**src/rtl/disp_pkg.sv**
```systemverilog
// rtl/disp_pkg.sv - shared types and constants for the multiplexed seven-segment display
//
// Contents:
//   slot_state_e : per-digit slot phase (blank guard, then lit)
//   SSEG_OFF     : all segments and dp dark (active low)
//   GLYPH_*      : active-low a..g patterns, bit 6 = a, bit 0 = g
//   cnt_width    : counter width helper that never collapses to zero bits
package disp_pkg;

  typedef enum logic [0:0] {
    SLOT_BLANK = 1'b0,
    SLOT_ON    = 1'b1
  } slot_state_e;

  localparam logic [7:0] SSEG_OFF    = 8'hFF;
  localparam logic [6:0] GLYPH_BLANK = 7'h7F;

  localparam logic [6:0] GLYPH_0 = 7'b0000001;
  localparam logic [6:0] GLYPH_1 = 7'b1001111;
  localparam logic [6:0] GLYPH_2 = 7'b0010010;
  localparam logic [6:0] GLYPH_3 = 7'b0000110;
  localparam logic [6:0] GLYPH_4 = 7'b1001100;
  localparam logic [6:0] GLYPH_5 = 7'b0100100;
  localparam logic [6:0] GLYPH_6 = 7'b0100000;
  localparam logic [6:0] GLYPH_7 = 7'b0001111;
  localparam logic [6:0] GLYPH_8 = 7'b0000000;
  localparam logic [6:0] GLYPH_9 = 7'b0000100;
  localparam logic [6:0] GLYPH_A = 7'b0001000;
  localparam logic [6:0] GLYPH_B = 7'b1100000;
  localparam logic [6:0] GLYPH_C = 7'b0110001;
  localparam logic [6:0] GLYPH_D = 7'b1000010;
  localparam logic [6:0] GLYPH_E = 7'b0110000;
  localparam logic [6:0] GLYPH_F = 7'b0111000;

  // A limit of 1 would give $clog2 == 0; keep at least one bit.
  function automatic int cnt_width(input int limit);
    return (limit <= 1) ? 1 : $clog2(limit);
  endfunction

endpackage

```
**src/rtl/sseg_decoder.sv**
```systemverilog
// rtl/sseg_decoder.sv - combinational hex to active-low seven-segment glyph decoder
//
// Ports:
//   hex_i [3:0] : nibble to display
//   seg_o [6:0] : active-low segments, bit 6 = a .. bit 0 = g
module sseg_decoder
  import disp_pkg::*;
(
  input  logic [3:0] hex_i,
  output logic [6:0] seg_o
);

  always_comb begin
    seg_o = GLYPH_BLANK;
    case (hex_i)
      4'h0: seg_o = GLYPH_0;
      4'h1: seg_o = GLYPH_1;
      4'h2: seg_o = GLYPH_2;
      4'h3: seg_o = GLYPH_3;
      4'h4: seg_o = GLYPH_4;
      4'h5: seg_o = GLYPH_5;
      4'h6: seg_o = GLYPH_6;
      4'h7: seg_o = GLYPH_7;
      4'h8: seg_o = GLYPH_8;
      4'h9: seg_o = GLYPH_9;
      4'hA: seg_o = GLYPH_A;
      4'hB: seg_o = GLYPH_B;
      4'hC: seg_o = GLYPH_C;
      4'hD: seg_o = GLYPH_D;
      4'hE: seg_o = GLYPH_E;
      4'hF: seg_o = GLYPH_F;
      default: seg_o = GLYPH_BLANK;
    endcase
  end

endmodule

```
**src/rtl/disp_mux_ctrl.sv**
```systemverilog
// rtl/disp_mux_ctrl.sv - time-multiplexed seven-segment driver with frame-synchronous load
//
// Ports:
//   clk, rst_n           : clock, synchronous active-low reset
//   ld_valid / ld_ready  : load handshake; ld_hex (nibble 0 rightmost) and ld_dp
//                          are captured into a pending buffer on acceptance
//   lz_en                : live leading-zero suppression enable
//   an [N_DIGITS-1:0]    : digit anodes, active low, registered
//   sseg [7:0]           : {dp, a..g}, active low, registered
//   frame_tick           : one-cycle pulse on the last lit cycle of the top digit
module disp_mux_ctrl
  import disp_pkg::*;
#(
  parameter int N_DIGITS  = 4,
  parameter int SLOT_CYC  = 50000,
  parameter int BLANK_CYC = 500
) (
  input  logic                  clk,
  input  logic                  rst_n,
  input  logic                  ld_valid,
  output logic                  ld_ready,
  input  logic [4*N_DIGITS-1:0] ld_hex,
  input  logic [N_DIGITS-1:0]   ld_dp,
  input  logic                  lz_en,
  output logic [N_DIGITS-1:0]   an,
  output logic [7:0]            sseg,
  output logic                  frame_tick
);

  localparam int CNT_W = cnt_width(SLOT_CYC);
  localparam int IDX_W = cnt_width(N_DIGITS);

  localparam logic [CNT_W-1:0] BLANK_LAST = CNT_W'(BLANK_CYC - 1);
  localparam logic [CNT_W-1:0] SLOT_LAST  = CNT_W'(SLOT_CYC - 1);
  localparam logic [IDX_W-1:0] IDX_LAST   = IDX_W'(N_DIGITS - 1);

  slot_state_e           state_q, state_d;
  logic [CNT_W-1:0]      cnt_q, cnt_d;
  logic [IDX_W-1:0]      idx_q, idx_d;

  logic [4*N_DIGITS-1:0] act_hex_q, act_hex_d;
  logic [N_DIGITS-1:0]   act_dp_q, act_dp_d;
  logic [4*N_DIGITS-1:0] pend_hex_q, pend_hex_d;
  logic [N_DIGITS-1:0]   pend_dp_q, pend_dp_d;
  logic                  pend_full_q, pend_full_d;

  logic [N_DIGITS-1:0]   an_q, an_d;
  logic [7:0]            sseg_q, sseg_d;

  logic                  load_acc;
  logic [N_DIGITS-1:0]   supp;
  logic                  zero_above;
  logic [3:0]            nib_sel;
  logic                  dp_sel;
  logic                  supp_sel;
  logic [6:0]            glyph;

  assign ld_ready   = ~pend_full_q;
  assign load_acc   = ld_valid & ld_ready;
  assign frame_tick = (state_q == SLOT_ON) && (cnt_q == SLOT_LAST) && (idx_q == IDX_LAST);
  assign an         = an_q;
  assign sseg       = sseg_q;

  // cnt_q runs 0..SLOT_CYC-1 across the whole slot; the state only marks
  // which side of the blank guard we are on.
  always_comb begin
    state_d = state_q;
    cnt_d   = cnt_q + CNT_W'(1);
    idx_d   = idx_q;
    case (state_q)
      SLOT_BLANK: begin
        if (cnt_q == BLANK_LAST) state_d = SLOT_ON;
      end
      SLOT_ON: begin
        if (cnt_q == SLOT_LAST) begin
          state_d = SLOT_BLANK;
          cnt_d   = '0;
          idx_d   = (idx_q == IDX_LAST) ? '0 : idx_q + IDX_W'(1);
        end
      end
      default: begin
        state_d = SLOT_BLANK;
        cnt_d   = '0;
      end
    endcase
  end

  // A load that lands on the frame_tick cycle can only happen with the
  // pending buffer empty, so the commit below never sees it this frame.
  always_comb begin
    act_hex_d   = act_hex_q;
    act_dp_d    = act_dp_q;
    pend_hex_d  = pend_hex_q;
    pend_dp_d   = pend_dp_q;
    pend_full_d = pend_full_q;
    if (frame_tick && pend_full_q) begin
      act_hex_d   = pend_hex_q;
      act_dp_d    = pend_dp_q;
      pend_full_d = 1'b0;
    end
    if (load_acc) begin
      pend_hex_d  = ld_hex;
      pend_dp_d   = ld_dp;
      pend_full_d = 1'b1;
    end
  end

  // Walk from the top digit down; a digit is blanked while everything at or
  // above it is zero. Digit 0 always shows.
  always_comb begin
    supp       = '0;
    zero_above = 1'b1;
    for (int i = N_DIGITS - 1; i >= 0; i--) begin
      zero_above = zero_above & (act_hex_q[i*4 +: 4] == 4'h0);
      supp[i]    = lz_en & zero_above & (i != 0);
    end
  end

  always_comb begin
    nib_sel  = '0;
    dp_sel   = 1'b0;
    supp_sel = 1'b0;
    for (int i = 0; i < N_DIGITS; i++) begin
      if (idx_q == IDX_W'(i)) begin
        nib_sel  = act_hex_q[i*4 +: 4];
        dp_sel   = act_dp_q[i];
        supp_sel = supp[i];
      end
    end
  end

  sseg_decoder u_dec (
    .hex_i (nib_sel),
    .seg_o (glyph)
  );

  always_comb begin
    an_d   = '1;
    sseg_d = SSEG_OFF;
    if (state_q == SLOT_ON) begin
      an_d   = ~(N_DIGITS'(1) << idx_q);
      sseg_d = {~dp_sel, supp_sel ? GLYPH_BLANK : glyph};
    end
  end

  always_ff @(posedge clk) begin
    if (!rst_n) begin
      state_q     <= SLOT_BLANK;
      cnt_q       <= '0;
      idx_q       <= '0;
      act_hex_q   <= '0;
      act_dp_q    <= '0;
      pend_hex_q  <= '0;
      pend_dp_q   <= '0;
      pend_full_q <= 1'b0;
      an_q        <= '1;
      sseg_q      <= SSEG_OFF;
    end else begin
      state_q     <= state_d;
      cnt_q       <= cnt_d;
      idx_q       <= idx_d;
      act_hex_q   <= act_hex_d;
      act_dp_q    <= act_dp_d;
      pend_hex_q  <= pend_hex_d;
      pend_dp_q   <= pend_dp_d;
      pend_full_q <= pend_full_d;
      an_q        <= an_d;
      sseg_q      <= sseg_d;
    end
  end

endmodule

```
**config.mk**
```make
export PLATFORM = asap7
export DESIGN_NAME = disp_mux_ctrl
export DESIGN_NICKNAME = d
export VERILOG_FILES = /design/src/rtl/disp_pkg.sv /design/src/rtl/sseg_decoder.sv /design/src/rtl/disp_mux_ctrl.sv
export SDC_FILE = /design/constraint.sdc
export NUM_CORES = 1
export LEC_CHECK = 0
export ABC_AREA = 1
export CAP_MARGIN = 25
export CORE_AREA = 3 3 12.4 12.6
export CORNER = TC
export CTS_CLUSTER_SIZE = 25
export DETAILED_ROUTE_END_ITERATION = 10
export DIE_AREA = 0 0 15.4 15.6
export DONT_BUFFER_PORTS = 1
export PLACE_DENSITY = 0.86
export SYNTH_ARGS = -nofsm -noshare
export SYNTH_HDL_FRONTEND = slang
export SYNTH_HIERARCHICAL = 1
export SYNTH_MINIMUM_KEEP_SIZE = 0
export SYNTH_SLANG_ARGS = --single-unit
```
**constraint.sdc**
```tcl
# times in ps, capacitances in fF
create_clock -name clk -period 590 [get_ports clk]
set_clock_uncertainty 20 [all_clocks]
set_input_delay 0 -clock clk [delete_from_list [all_inputs] [get_ports clk]]
set_output_delay 0 -clock clk [all_outputs]
set_load 2 [all_outputs]
```
; ---- Yosys cells after proc, flatten, opt, wreduce, memory -nomap -nowiden
; Memory sizes are Yosys's and may differ from the RTL's. A register that Yosys moved wholly into a read port is not among the register bits.
; Cells that the tools add are included.
[op_classes]
n_shift = 1
eq_ne = 5
n_bitwise = 11
muxes = 19
addsub = 2
n_reduce_logical = 11
[op_table]
columns = operator, count
row1 = $mux 16, 2
row2 = $add 16x1->16 const B, 1
row3 = $eq 16x16->1 const B, 1
row4 = $eq 16x9->1 const B, 1
row5 = $mux 4, 4
row6 = $logic_not 4->1, 3
row7 = $mux 1, 11
row8 = $and 1x1->1, 6
row9 = $eq 2x2->1 const B, 2
row10 = $not 1->1, 4
row11 = $not 4->4, 1
row12 = $reduce_and 2->1, 2
row13 = $shl 1x2->4 const A, 1
row14 = $logic_and 1x1->1, 3
row15 = $reduce_or 3->1, 1
row16 = $add 2x1->2 const B, 1
row17 = $eq 2x1->1 const B, 1
row18 = $logic_not 2->1, 1
row19 = $mux 2, 1
row20 = $pmux 1 s2, 1
row21 = $reduce_bool 2->1, 1
[word_totals]
reg_bits = 65
output_inout_bits = 14
mem_count = 1
wordCells = 60
romBits = 112
[mem_list]
columns = name, depth, word_bits, rd, rd_clocked_by_memory_dff, write_ports, line_no
row1 = (no name shown), 16, 7, 1, 1, 0, sseg_decoder.sv:15  ; case (hex_i)

; ---- Longest topological paths before layout
; Gate-level depths: netlist (run 1).
[logic_depth]
depth_word = 8
ltp_mapped = 11
ltp_nobuf = 10

; ---- Modules after synthesis
; The synthesis (run 1) kept the hierarchy.
[modules_own_cells]
columns = module, cells_per_inst, instances, seq_area_each_um2, area_each_um2
row1 = disp_mux_ctrl, 391, 1, 20.995, 51.322
row2 = sseg_decoder, 38, 1, 0.000, 4.316

; ---- Worst setup path after synthesis (run 1)
; Ideal clock, no wire load.
[synth_path]
kind = flip-flop to flip-flop
start = reg idx_q[1]
end = reg sseg_q[6], in the netlist sseg[6]
setup_time_ps = 21.5
required_time_ps = 548.5
path_slack_ps = 258.1
n_path_buf = 1
period_less_slack_ps = 331.9
stages_incl_launch_ff = 12
t_arrival_ps = 290.4
path_cell_list = DFFHQNx1 INVx1 NOR2x1 AO22x1 OA22x2 BUFx12f INVx3 OA21x2 NAND2x1 NAND2x1 INVx1 NAND2x1
[synth_between]
elab_chain_cells = 5
word_cells_on_any_way = 12
cone_classes = eq/ne: 3 / mux: 7 / reduce/logical: 2
[synth_lines]
columns = element, line_no
row1 = "start, declared", disp_mux_ctrl.sv:39  ; logic [IDX_W-1:0] idx_q, idx_d;
row2 = "start signal, assigned", disp_mux_ctrl.sv:161  ; idx_q <= idx_d;
row3 = $logic_not 2->1, disp_mux_ctrl.sv:124  ; if (idx_q == IDX_W'(i)) begin
row4 = $mux 4 (3 in series), disp_mux_ctrl.sv:124
row5 = $mux 4 (*), disp_mux_ctrl.sv:124
row6 = net nib_sel[1], disp_mux_ctrl.sv:53  ; logic [3:0] nib_sel;
row7 = "end, declared", disp_mux_ctrl.sv:48  ; logic [7:0] sseg_q, sseg_d;
; The timed path passes the listed nets; every way through them passes the cells marked *.
; A chain may end at the register's enable or synchronous reset.

; ---- Final worst setup path (run 1)
; Same ends and word-level chain as after synthesis.

==> results.ini, run 1 <==
[floorplan]
start_util_pct=64.9
rows=34
die_w_um=15.4
ios=38
die_h_um=15.6
core_area_um2=85.8
dieArea_um2=240

[timing]
timing_hold_violations_final=0
fmax_ghz=2.78
slew_headroom_pct=29.6
rsz0062_at_grt=false
report.final.slew_viol_count=0
tightest_slew_ps=225
fin_crit_ps=359
setup_viol=0
fin_setup_tns_ps=0
fin_crit_sh_pct=60.9
final.setup.worst_slack_ps=231

[clocking]
clock_sinks=72
postCtsResizedCells=0
cts_tree=done
clk_pin_slew_ps=39
clk_path_buf_depth=2
clk_latency_ps=67
cts_root_buf=BUFx2
cts_made_buffers=9
htreeDepth=3
cts_setup_buffers=0
cts_hold_buf=101

[hold_path]
hp-class=in2reg
whs_endpoint=pend_hex_q[3]
hold_depth=6
hp-start=ld_hex[3]

[detailed_routing]
drt_iter0_drc=94
num_vias=3914
ant_nets=0
drc=0
wl_per_cell_um=1.83
first_pass_iters=4
vias_per_cell=6.49
finalWirelength_mm=1.10

[setup_path]
reg2reg_slack_ps=231
crit_required_ps=620
cp-end-kind=flop
critPathMaxFanout=7
cp_data_arrival_time_ps=389
worst_r2r_endpoint=sseg[6]
worstRegToRegCells=10
path_class=reg2reg
startpoint=idx_q[1]
r2r_start=idx_q[1]
start_kind=flop

[yosys]
syn_inst=429
syn_area_per_cell_um2=0.130
ys_types=36
yosys_register_bits=72
synth_warnings=33
synth_nets=453
synth_area_um2=55.6
yosysSeqAreaShare_pct=37.7

[power_and_ir_drop]
power.density_mw_per_mm2=4350
p_leak_nw=56.4
max-vdd-ir-drop_uv=2140

[global_route]
grt_overflow=0
grt_first_pass_wirelength_mm=1.75
grt_pass1_vias=3704
grt_max_degree=30
grt.total_usage_pct=5.47

[layout]
final_cell_mix=120 x BUFx2, 86 x INVx1, 72 x DFFHQNx1, 46 x NAND2x1
stdcell_count=603
fin_nets=554
areaGrowthSynthToFinish_pct=16.2
stdcell_area_um2=64.7
drive_gt1_share_pct=35.9
layout_commonest_cell=BUFx2
fin_util_pct=75.4
n_antenna_cell=0
nFillCells=367

[placed_design]
dp_hpwl_um=680
port_buffers=0
post-place-ws_ps=239
place_congestion=0.535
placed_cell_area_um2=55.1
dp_cells=477

[run]
cap_violations=0

[run_status]
outcome=complete, no violations

## report_power, final
part	switching (mW)	internal (mW)	total, mW
combinational	0.0185	0.0184	0.0369
sequential	0.00335	0.148	0.151
clock	0.0536	0.0395	0.0931
## critical path: stages (launching register included)
cell and delay (ps):
DFFHQNx1 82, INVx1 38, NOR2x1 35, AO22x1 39, OA22x2 44, INVx3 18, OA21x2 25, NAND2x1 9
NAND2x1 12, INVx1 10, NAND2x1 12
## synth_stat cells (all sizes together)
cell | instances | area share, %
AND3 | 10 | 1.6
NOR3 | 3 | 0.86
OAI21 | 28 | 5.9
AND5 | 1 | 0.21
OAI22 | 1 | 0.26
AOI211 | 1 | 0.31
NAND2 | 49 | 8.0
AND4 | 3 | 0.55
INV | 90 | 7.4
AO22 | 3 | 0.71
AOI22 | 2 | 0.52
OA21 | 8 | 1.5
AOI21 | 28 | 5.9
AND2 | 9 | 1.4
AO21 | 12 | 1.9
BUF | 24 | 5.2
DFFHQN | 72 | 38
XOR2 | 2 | 0.58
OR3 | 5 | 0.79
OA22 | 3 | 0.79
NAND3 | 25 | 8.1
OR4 | 3 | 0.55
NOR2 | 25 | 4.7
OA211 | 22 | 4.6
## flip-flops by register name (all words and copies together) (netlist names)
| name | flops |
|---|---|
| sseg | 8 |
| act_hex_q | 16 |
| an | 4 |
| cnt_q | 16 |
| idx_q | 2 |
| pend_dp_q | 4 |
| pend_hex_q | 16 |
| state_q | 1 |
| act_dp_q | 4 |
| pend_full_q | 1 |
## routing by layer
metal	up-vias	wire, um	track usage (%)
M1	1573	-	-
M2	2080	374	10.5
M3	208	588	12.1
M4	51	80	1.61
M5	2	60	2.09
M6	0	0	0
M7	-	0	0
## cell type report
| type | count | area (um2) | share of cell area [%] |
|---|---|---|---|
| Sequential cell | 72 | 21.0 | 32.5 |
| Timing Repair Buffer | 114 | 8.37 | 12.9 |
| Tap cell | 68 | 1.98 | 3.07 |
| Clock buffer | 12 | 1.28 | 1.98 |
| Multi-Input combinational cell | 243 | 27.6 | 42.7 |
| Inverter | 90 | 4.13 | 6.38 |
| Clock inverter | 4 | 0.292 | 0.451 |
## cell families (layout without fill, tap and decap cells)
logic type,count (synthesis),after routing,synth area share [%]
AOI/OAI and AO/OA,108,108,22.3
xor gates and xnor gates,2,2,0.577
buffers and inverters,114,220,12.6
DFF,72,72,37.7
and+or+nand+nor,133,133,26.8
## worst max path at each step
stage | endpoint | slack [ps]
finish | sseg[6] | 231
global route | sseg[6] | 215
CTS | sseg[6] | 233
detailed placement | sseg[6] | 239
global placement | sseg[6] | 245
floorplan | sseg[6] | 258
## per-stage QoR
stage	hold WS (ps)	total power, mW
floorplan	-0.597	0.178
global placement	-13.6	0.177
detailed placement	-13.4	0.177
CTS	-40.6	0.277
global route	1.89	0.286
finish	6.45	0.281
Power figures use the tool's default switching activity.
==> run 2: changes to the inputs <==
--- a/config.mk
+++ b/config.mk
@@ -7,13 +7,13 @@
 export LEC_CHECK = 0
 export ABC_AREA = 1
 export CAP_MARGIN = 25
-export CORE_AREA = 3 3 12.4 12.6
+export CORE_AREA = 3 3 13 13.2
 export CORNER = TC
 export CTS_CLUSTER_SIZE = 25
 export DETAILED_ROUTE_END_ITERATION = 10
-export DIE_AREA = 0 0 15.4 15.6
+export DIE_AREA = 0 0 16 16.2
 export DONT_BUFFER_PORTS = 1
-export PLACE_DENSITY = 0.86
+export PLACE_DENSITY = 0.81
 export SYNTH_ARGS = -nofsm -noshare
 export SYNTH_HDL_FRONTEND = slang
 export SYNTH_HIERARCHICAL = 1
==> constraint.sdc (replaced) <==
# times in ps, capacitances in fF
create_clock -name clk -period 300 [get_ports clk]
set_clock_uncertainty 20 [all_clocks]
set_input_delay 0 -clock clk [delete_from_list [all_inputs] [get_ports clk]]
set_output_delay 0 -clock clk [all_outputs]
set_load 2 [all_outputs]
==> run 2 against run 1 <==
The run now ends with setup timing unresolved. First-iteration DRC count is 62% lower. Critical path depth fell by 1. Sequential share of layout area decreased by 2.2 points. Cell count is 7.5% higher. Flip-flop and latch count is the same.
==> results.ini, run 2 (synthesized netlist as in run 1, its figures left out) <==
[run_status]
outcome=complete, but fails checks
violations=setup timing

[placed_design]
port_buffers=0  ; unchanged
dp_hpwl_um=701  ; +3.2%
place_congestion=0.553  ; +3.4%
placed_cell_area_um2=57.5  ; +4.3%

[global_route]
grt_first_pass_wirelength_mm=1.77  ; +0.80%
grt_max_degree=27  ; -10%
grt.total_usage_pct=5.14  ; -0.33 points
grt_pass1_vias=3831  ; +3.4%
grt_overflow=0  ; unchanged

[timing]
timing_hold_violations_final=0  ; unchanged
whs_ps=5.10  ; -1.34 ps
slew_headroom_pct=70.2  ; +41 points
setup_viol=7  ; +7
fin_crit_ps=312  ; -46.9 ps
fin_setup_tns_ps=-52.5  ; -52.5 ps
tightest_slew_ps=95.5  ; -130 ps
fmax_ghz=3.20  ; +15%
fin_crit_sh_pct=104  ; +43 points
rsz0062_at_grt=true
report.final.slew_viol_count=0  ; unchanged
final.setup.worst_slack_ps=-12.5  ; -243 ps

[clocking]
clk_pin_slew_ps=42  ; +3 ps
htreeDepth=3  ; unchanged
cts_tree=done
clk_latency_ps=68  ; +2 ps
cts_made_buffers=9  ; unchanged
clk_path_buf_depth=2  ; unchanged
clock_sinks=72  ; unchanged
cts_root_buf=BUFx2

[hold_path]
whs_endpoint=sseg[0]
hp-class=in2reg
hold_depth=6  ; unchanged
hp-start=lz_en

[setup_path]
worstRegToRegCells=9  ; -1
cp_data_arrival_time_ps=344  ; -45 ps
r2r_start=idx_q[1]
path_cells=INVx3 > NOR2x2 > AO22x1 > OA22x2 > OAI21x1 > NAND3x1 > NAND2x1 > INVx1 > NAND2x1
start_kind=flop
critPathMaxFanout=7  ; unchanged
reg2reg_slack_ps=-12  ; -243 ps
path_class=reg2reg
crit_buf_inv=2  ; -1
max_stage_delay_ps=83  ; about the same
crit_top_cell=NAND2x1
cp-end-kind=flop
cp_top_family=compound AO/OA/AOI/OAI gates
cpMaxStageDelayCell=DFFHQNx2
worst_r2r_endpoint=sseg[6]
crit_required_ps=332  ; -288 ps

[layout]
layout_commonest_cell=BUFx2
largestRegisters=act_hex_q x16, cnt_q x16, pend_hex_q x16
stdcell_area_um2=69.3  ; +7.2%
n_antenna_cell=0  ; unchanged
final_cell_mix=123 x BUFx2, 82 x INVx1, 71 x DFFHQNx1, 45 x NAND2x1, 38 x BUFx3
seqCellArea_um2=21.0  ; about the same
drive_gt1_share_pct=41.8  ; +6.0 points
nFillCells=439  ; +20%
areaGrowthSynthToFinish_pct=24.6
multi_input_area_um2=27.9  ; +0.90%
fin_nets=595  ; +7.4%
fin_util_pct=71.8  ; -3.6 points

[detailed_routing]
num_vias=3942  ; +0.72%
first_pass_iters=3  ; -1
dr_wl_m4_um=81  ; +1.3%
drc=0  ; unchanged
vias_per_cell=6.08  ; -6.3%
finalWirelength_mm=1.09  ; -1.6%
ant_nets=0  ; unchanged
wl_per_cell_um=1.68  ; -8.5%
drt_iter0_drc=36  ; -62%
wl_m2_um=399  ; +6.7%
wl_m3_um=548  ; -6.8%

[floorplan]
die_w_um=16  ; +3.9%
rows=36  ; +5.9%
dieArea_um2=259  ; +7.9%
start_util_pct=57.6  ; -7.3 points
die_h_um=16.2  ; +3.8%
ios=38  ; unchanged
core_area_um2=96.6  ; +13%

[power_and_ir_drop]
finalPower_mw=0.589  ; +110%
power.density_mw_per_mm2=8490  ; +95%
max-vdd-ir-drop_uv=3230  ; +51%
p_leak_nw=66.1  ; +17%

[run]
cap_violations=0  ; unchanged

## run 2: cell count changes in the layout (fill, tap and decap cells not counted), moves of 2 or more
cell and change:
INVx1 -4, INVx3 -2, BUFx3 +34, BUFx2 +3, INVx2 +3, INVx5 +3
BUFx6f +4
## run 2: how the worst max path moves through the flow
stage / start / to / depth (start not counted)
3_5_place_dp: idx_q[0] / sseg[5] / 10
2_1_floorplan: idx_q[1] / sseg[6] / 11
3_3_place_gp: idx_q[0] / sseg[5] / 10
5_1_grt: idx_q[1] / sseg[1] / 11
4_1_cts: cnt_q[3] / frame_tick / 6
6_report: idx_q[1] / sseg[6] / 9
## run 2: tightest hold or removal path: stages
cell and delay (ps):
BUFx2 16, AND5x1 23, BUFx2 17, AND2x2 19, AOI21x1 27, NAND2x1 12
## run 2: what timing repair did
action,in CTS,in global routing
setup endpoints to repair,7,18
setup buffers,13,3
hold endpoints to repair,72,3
resized for setup,3,2
pin swaps,8,5
hold buffers,108,5
## run 2: layout make-up
type / instances / share of cell area [%]
Clock inverter: 4 / 0.526
Sequential cell: 72 / 30.3
Tap cell: 72 / 3.03
Timing Repair Buffer: 155 / 17.5
Clock buffer: 12 / 2.31
Multi-Input combinational cell: 243 / 40.2
Inverter: 90 / 6.12
## run 2: per-stage QoR
step                      instances  setup slack, ps
after floorplan                 429            -3.36
after global placement          503            -1.03
after detailed placement        503            -7.59
after CTS                       640            -9.80
after global routing            648            -19.5
final                           648            -12.5
## run 2: metal layers
layer  vias up  part of all wire [%]  GRT usage [%]
M7           -                     0              0
M6           0                     0              0
M5           0                   5.2           2.44
M4          36                   7.5           1.73
M3         159                    50           10.5
M2        2094                    37           10.2
M1        1653                     -              -
## run 2: power breakdown
part | switching [mW] | internal (mW)
registers | 0.00624 | 0.291
clock network | 0.111 | 0.106
logic | 0.0359 | 0.0387
==> run 3: changes to the inputs <==
--- a/config.mk
+++ b/config.mk
@@ -7,13 +7,14 @@
 export LEC_CHECK = 0
 export ABC_AREA = 1
 export CAP_MARGIN = 25
-export CORE_AREA = 3 3 13 13.2
+export CORE_AREA = 1 1 11 11.2
 export CORNER = TC
 export CTS_CLUSTER_SIZE = 25
 export DETAILED_ROUTE_END_ITERATION = 10
-export DIE_AREA = 0 0 16 16.2
+export DIE_AREA = 0 0 12 12.2
 export DONT_BUFFER_PORTS = 1
 export PLACE_DENSITY = 0.81
+export SETUP_SLACK_MARGIN = 2.0
 export SYNTH_ARGS = -nofsm -noshare
 export SYNTH_HDL_FRONTEND = slang
 export SYNTH_HIERARCHICAL = 1
==> run 3 against run 2 <==
The run still ends with setup timing unresolved. Sequential power about the same. Non-clock buffer count increased by 2. Fmax decreased by 1.2%. Wire length decreased by 7.5%. Largest cell class unchanged.
==> results.ini, run 3 (synthesized netlist as in run 1, its figures left out) <==
[clocking]
htreeDepth=3  ; unchanged
clock_sinks=72  ; unchanged
clk_pin_slew_ps=39  ; -3 ps
cts_root_buf=BUFx2
clk_path_buf_depth=2  ; unchanged
clk_latency_ps=65  ; -3 ps
cts_made_buffers=9  ; unchanged
cts_tree=done

[global_route]
grt_overflow=0  ; unchanged
grt_max_degree=27  ; unchanged
grt.total_usage_pct=8.85  ; +3.7 points
grt_first_pass_wirelength_mm=1.73  ; -1.9%
grt_pass1_vias=3960  ; +3.4%

[layout]
areaGrowthSynthToFinish_pct=25.1
nFillCells=444  ; +1.1%
final_cell_mix=121 x BUFx2, 82 x INVx1, 71 x DFFHQNx1, 45 x NAND2x1, 40 x BUFx3
layout_commonest_cell=BUFx2
fin_nets=597  ; +0.34%
largestRegisters=act_hex_q x16, cnt_q x16, pend_hex_q x16
fin_util_pct=70.1  ; -1.7 points
stdcell_area_um2=69.6  ; +0.34%
n_antenna_cell=0  ; unchanged
drive_gt1_share_pct=42.0  ; +0.20 points

[detailed_routing]
wl_per_cell_um=1.54  ; -8.0%
vias_per_cell=6.19  ; +1.8%
drc=0  ; unchanged
wl_m2_um=358  ; -10%
wl_m3_um=529  ; -3.5%
num_vias=4037  ; +2.4%
dr_wl_m4_um=71  ; -12%
first_pass_iters=4  ; +1
drt_iter0_drc=78  ; +120%
ant_nets=0  ; unchanged
finalWirelength_mm=1.01  ; -7.5%

[timing]
timing_hold_violations_final=0  ; unchanged
fmax_ghz=3.16  ; -1.2%
setup_viol=7  ; unchanged
fin_setup_tns_ps=-79.2  ; -26.7 ps
fin_crit_sh_pct=105  ; +1.2 points
final.setup.worst_slack_ps=-16.1  ; -3.67 ps
report.final.slew_viol_count=0  ; unchanged
slew_headroom_pct=68.8  ; -1.3 points
fin_crit_ps=316  ; +3.67 ps
tightest_slew_ps=99.8  ; +4.31 ps
rsz0062_at_grt=true

[run]
cap_violations=0  ; unchanged

[power_and_ir_drop]
p_leak_nw=67.3  ; +1.7%
max-vdd-ir-drop_uv=2930  ; -9.3%
power.density_mw_per_mm2=8290  ; -2.4%

[setup_path]
crit_required_ps=329  ; -3 ps
r2r_start=idx_q[1]
start_kind=flop
critPathMaxFanout=5  ; -2
cp_data_arrival_time_ps=345  ; about the same
cp-end-kind=flop
startpoint=idx_q[1]
path_class=reg2reg

[placed_design]
post-place-ws_ps=-9.94  ; -2.36 ps
port_buffers=0  ; unchanged
place_congestion=0.546  ; -1.2%
dp_hpwl_um=625  ; -11%
placed_cell_area_um2=57.2  ; -0.46%

[floorplan]
die_h_um=12.2  ; -25%
core_area_um2=99.3  ; +2.8%
rows=37  ; +2.8%
die_w_um=12  ; -25%
ios=38  ; unchanged
dieArea_um2=146  ; -44%
start_util_pct=56.1  ; -1.6 points

[run_status]
outcome=complete, but fails checks
violations=setup timing

[hold_path]
hp-start=ld_hex[3]
hp-class=in2reg

-- run 3: area by class of cell --
type | count | area, um2 | share of cell area [%]
tap | 74 | 2.16 | 3.10
timing repair buffer | 157 | 12.5 | 18.0
clock buffer | 14 | 1.69 | 2.43
clock inverter | 2 | 0.175 | 0.251
inverter | 90 | 4.24 | 6.10
multi-input combinational | 243 | 27.8 | 39.9
sequential | 72 | 21.0 | 30.2
-- run 3: where the power goes --
part           leakage, nW  switching [mW]  total [mW]  internal [mW]
Clock                 2.35           0.102       0.205          0.103
Combinational         49.0          0.0359      0.0741         0.0382
Sequential            15.9         0.00616       0.297          0.291
-- run 3: final timing paths --
| check | to | slack (ps) | cells past startpoint |
|---|---|---|---|
| setup / recovery | sseg[6] | -16 | 11 |
| hold / removal | pend_hex_q[3] | 8 | 6 |
| setup reg to reg | sseg[6] | -16 | 11 |
| hold reg to reg | act_hex_q[3] | 43 | 3 |
-- run 3: critical path: stages, from the launching register on --
cell	delay [ps]
DFFHQNx2	83
INVx3	19
NOR2x2	16
AOI22x1	16
OA211x2	46
BUFx3	26
OAI21x1	13
INVx1	15
NAND2x1	11
NAND2x1	12
INVx1	10
NAND2x1	12
-- run 3: what timing repair did --
action | CTS | global route
hold endpoints to repair | 72 | 1
endpoints found under the setup margin | 8 | 8
pin swaps | 5 | 9
gates cloned | 0 | 1
hold buffers | 108 | 3
gates resized for setup | 6 | 3
setup buffers | 14 | 8
-- run 3: through the flow --
step / hold WS, ps / std cells / power, mW
floorplan: -0.597 / 429 / 0.350
global placement: -15.1 / 502 / 0.349
detailed placement: -16.2 / 502 / 0.349
CTS: -41.4 / 640 / 0.575
global route: 3.52 / 652 / 0.592
finish: 7.70 / 652 / 0.577
-- run 3: layer usage --
metal | track usage [%] | part of all wire [%] | vias to the layer above
M7 | 0 | 0 | -
M2 | 17.9 | 36 | 2127
M4 | 1.90 | 7.1 | 48
M1 | - | - | 1659
M3 | 19.2 | 53 | 203
M6 | 0 | 0 | 0
M5 | 3.99 | 4.6 | 0
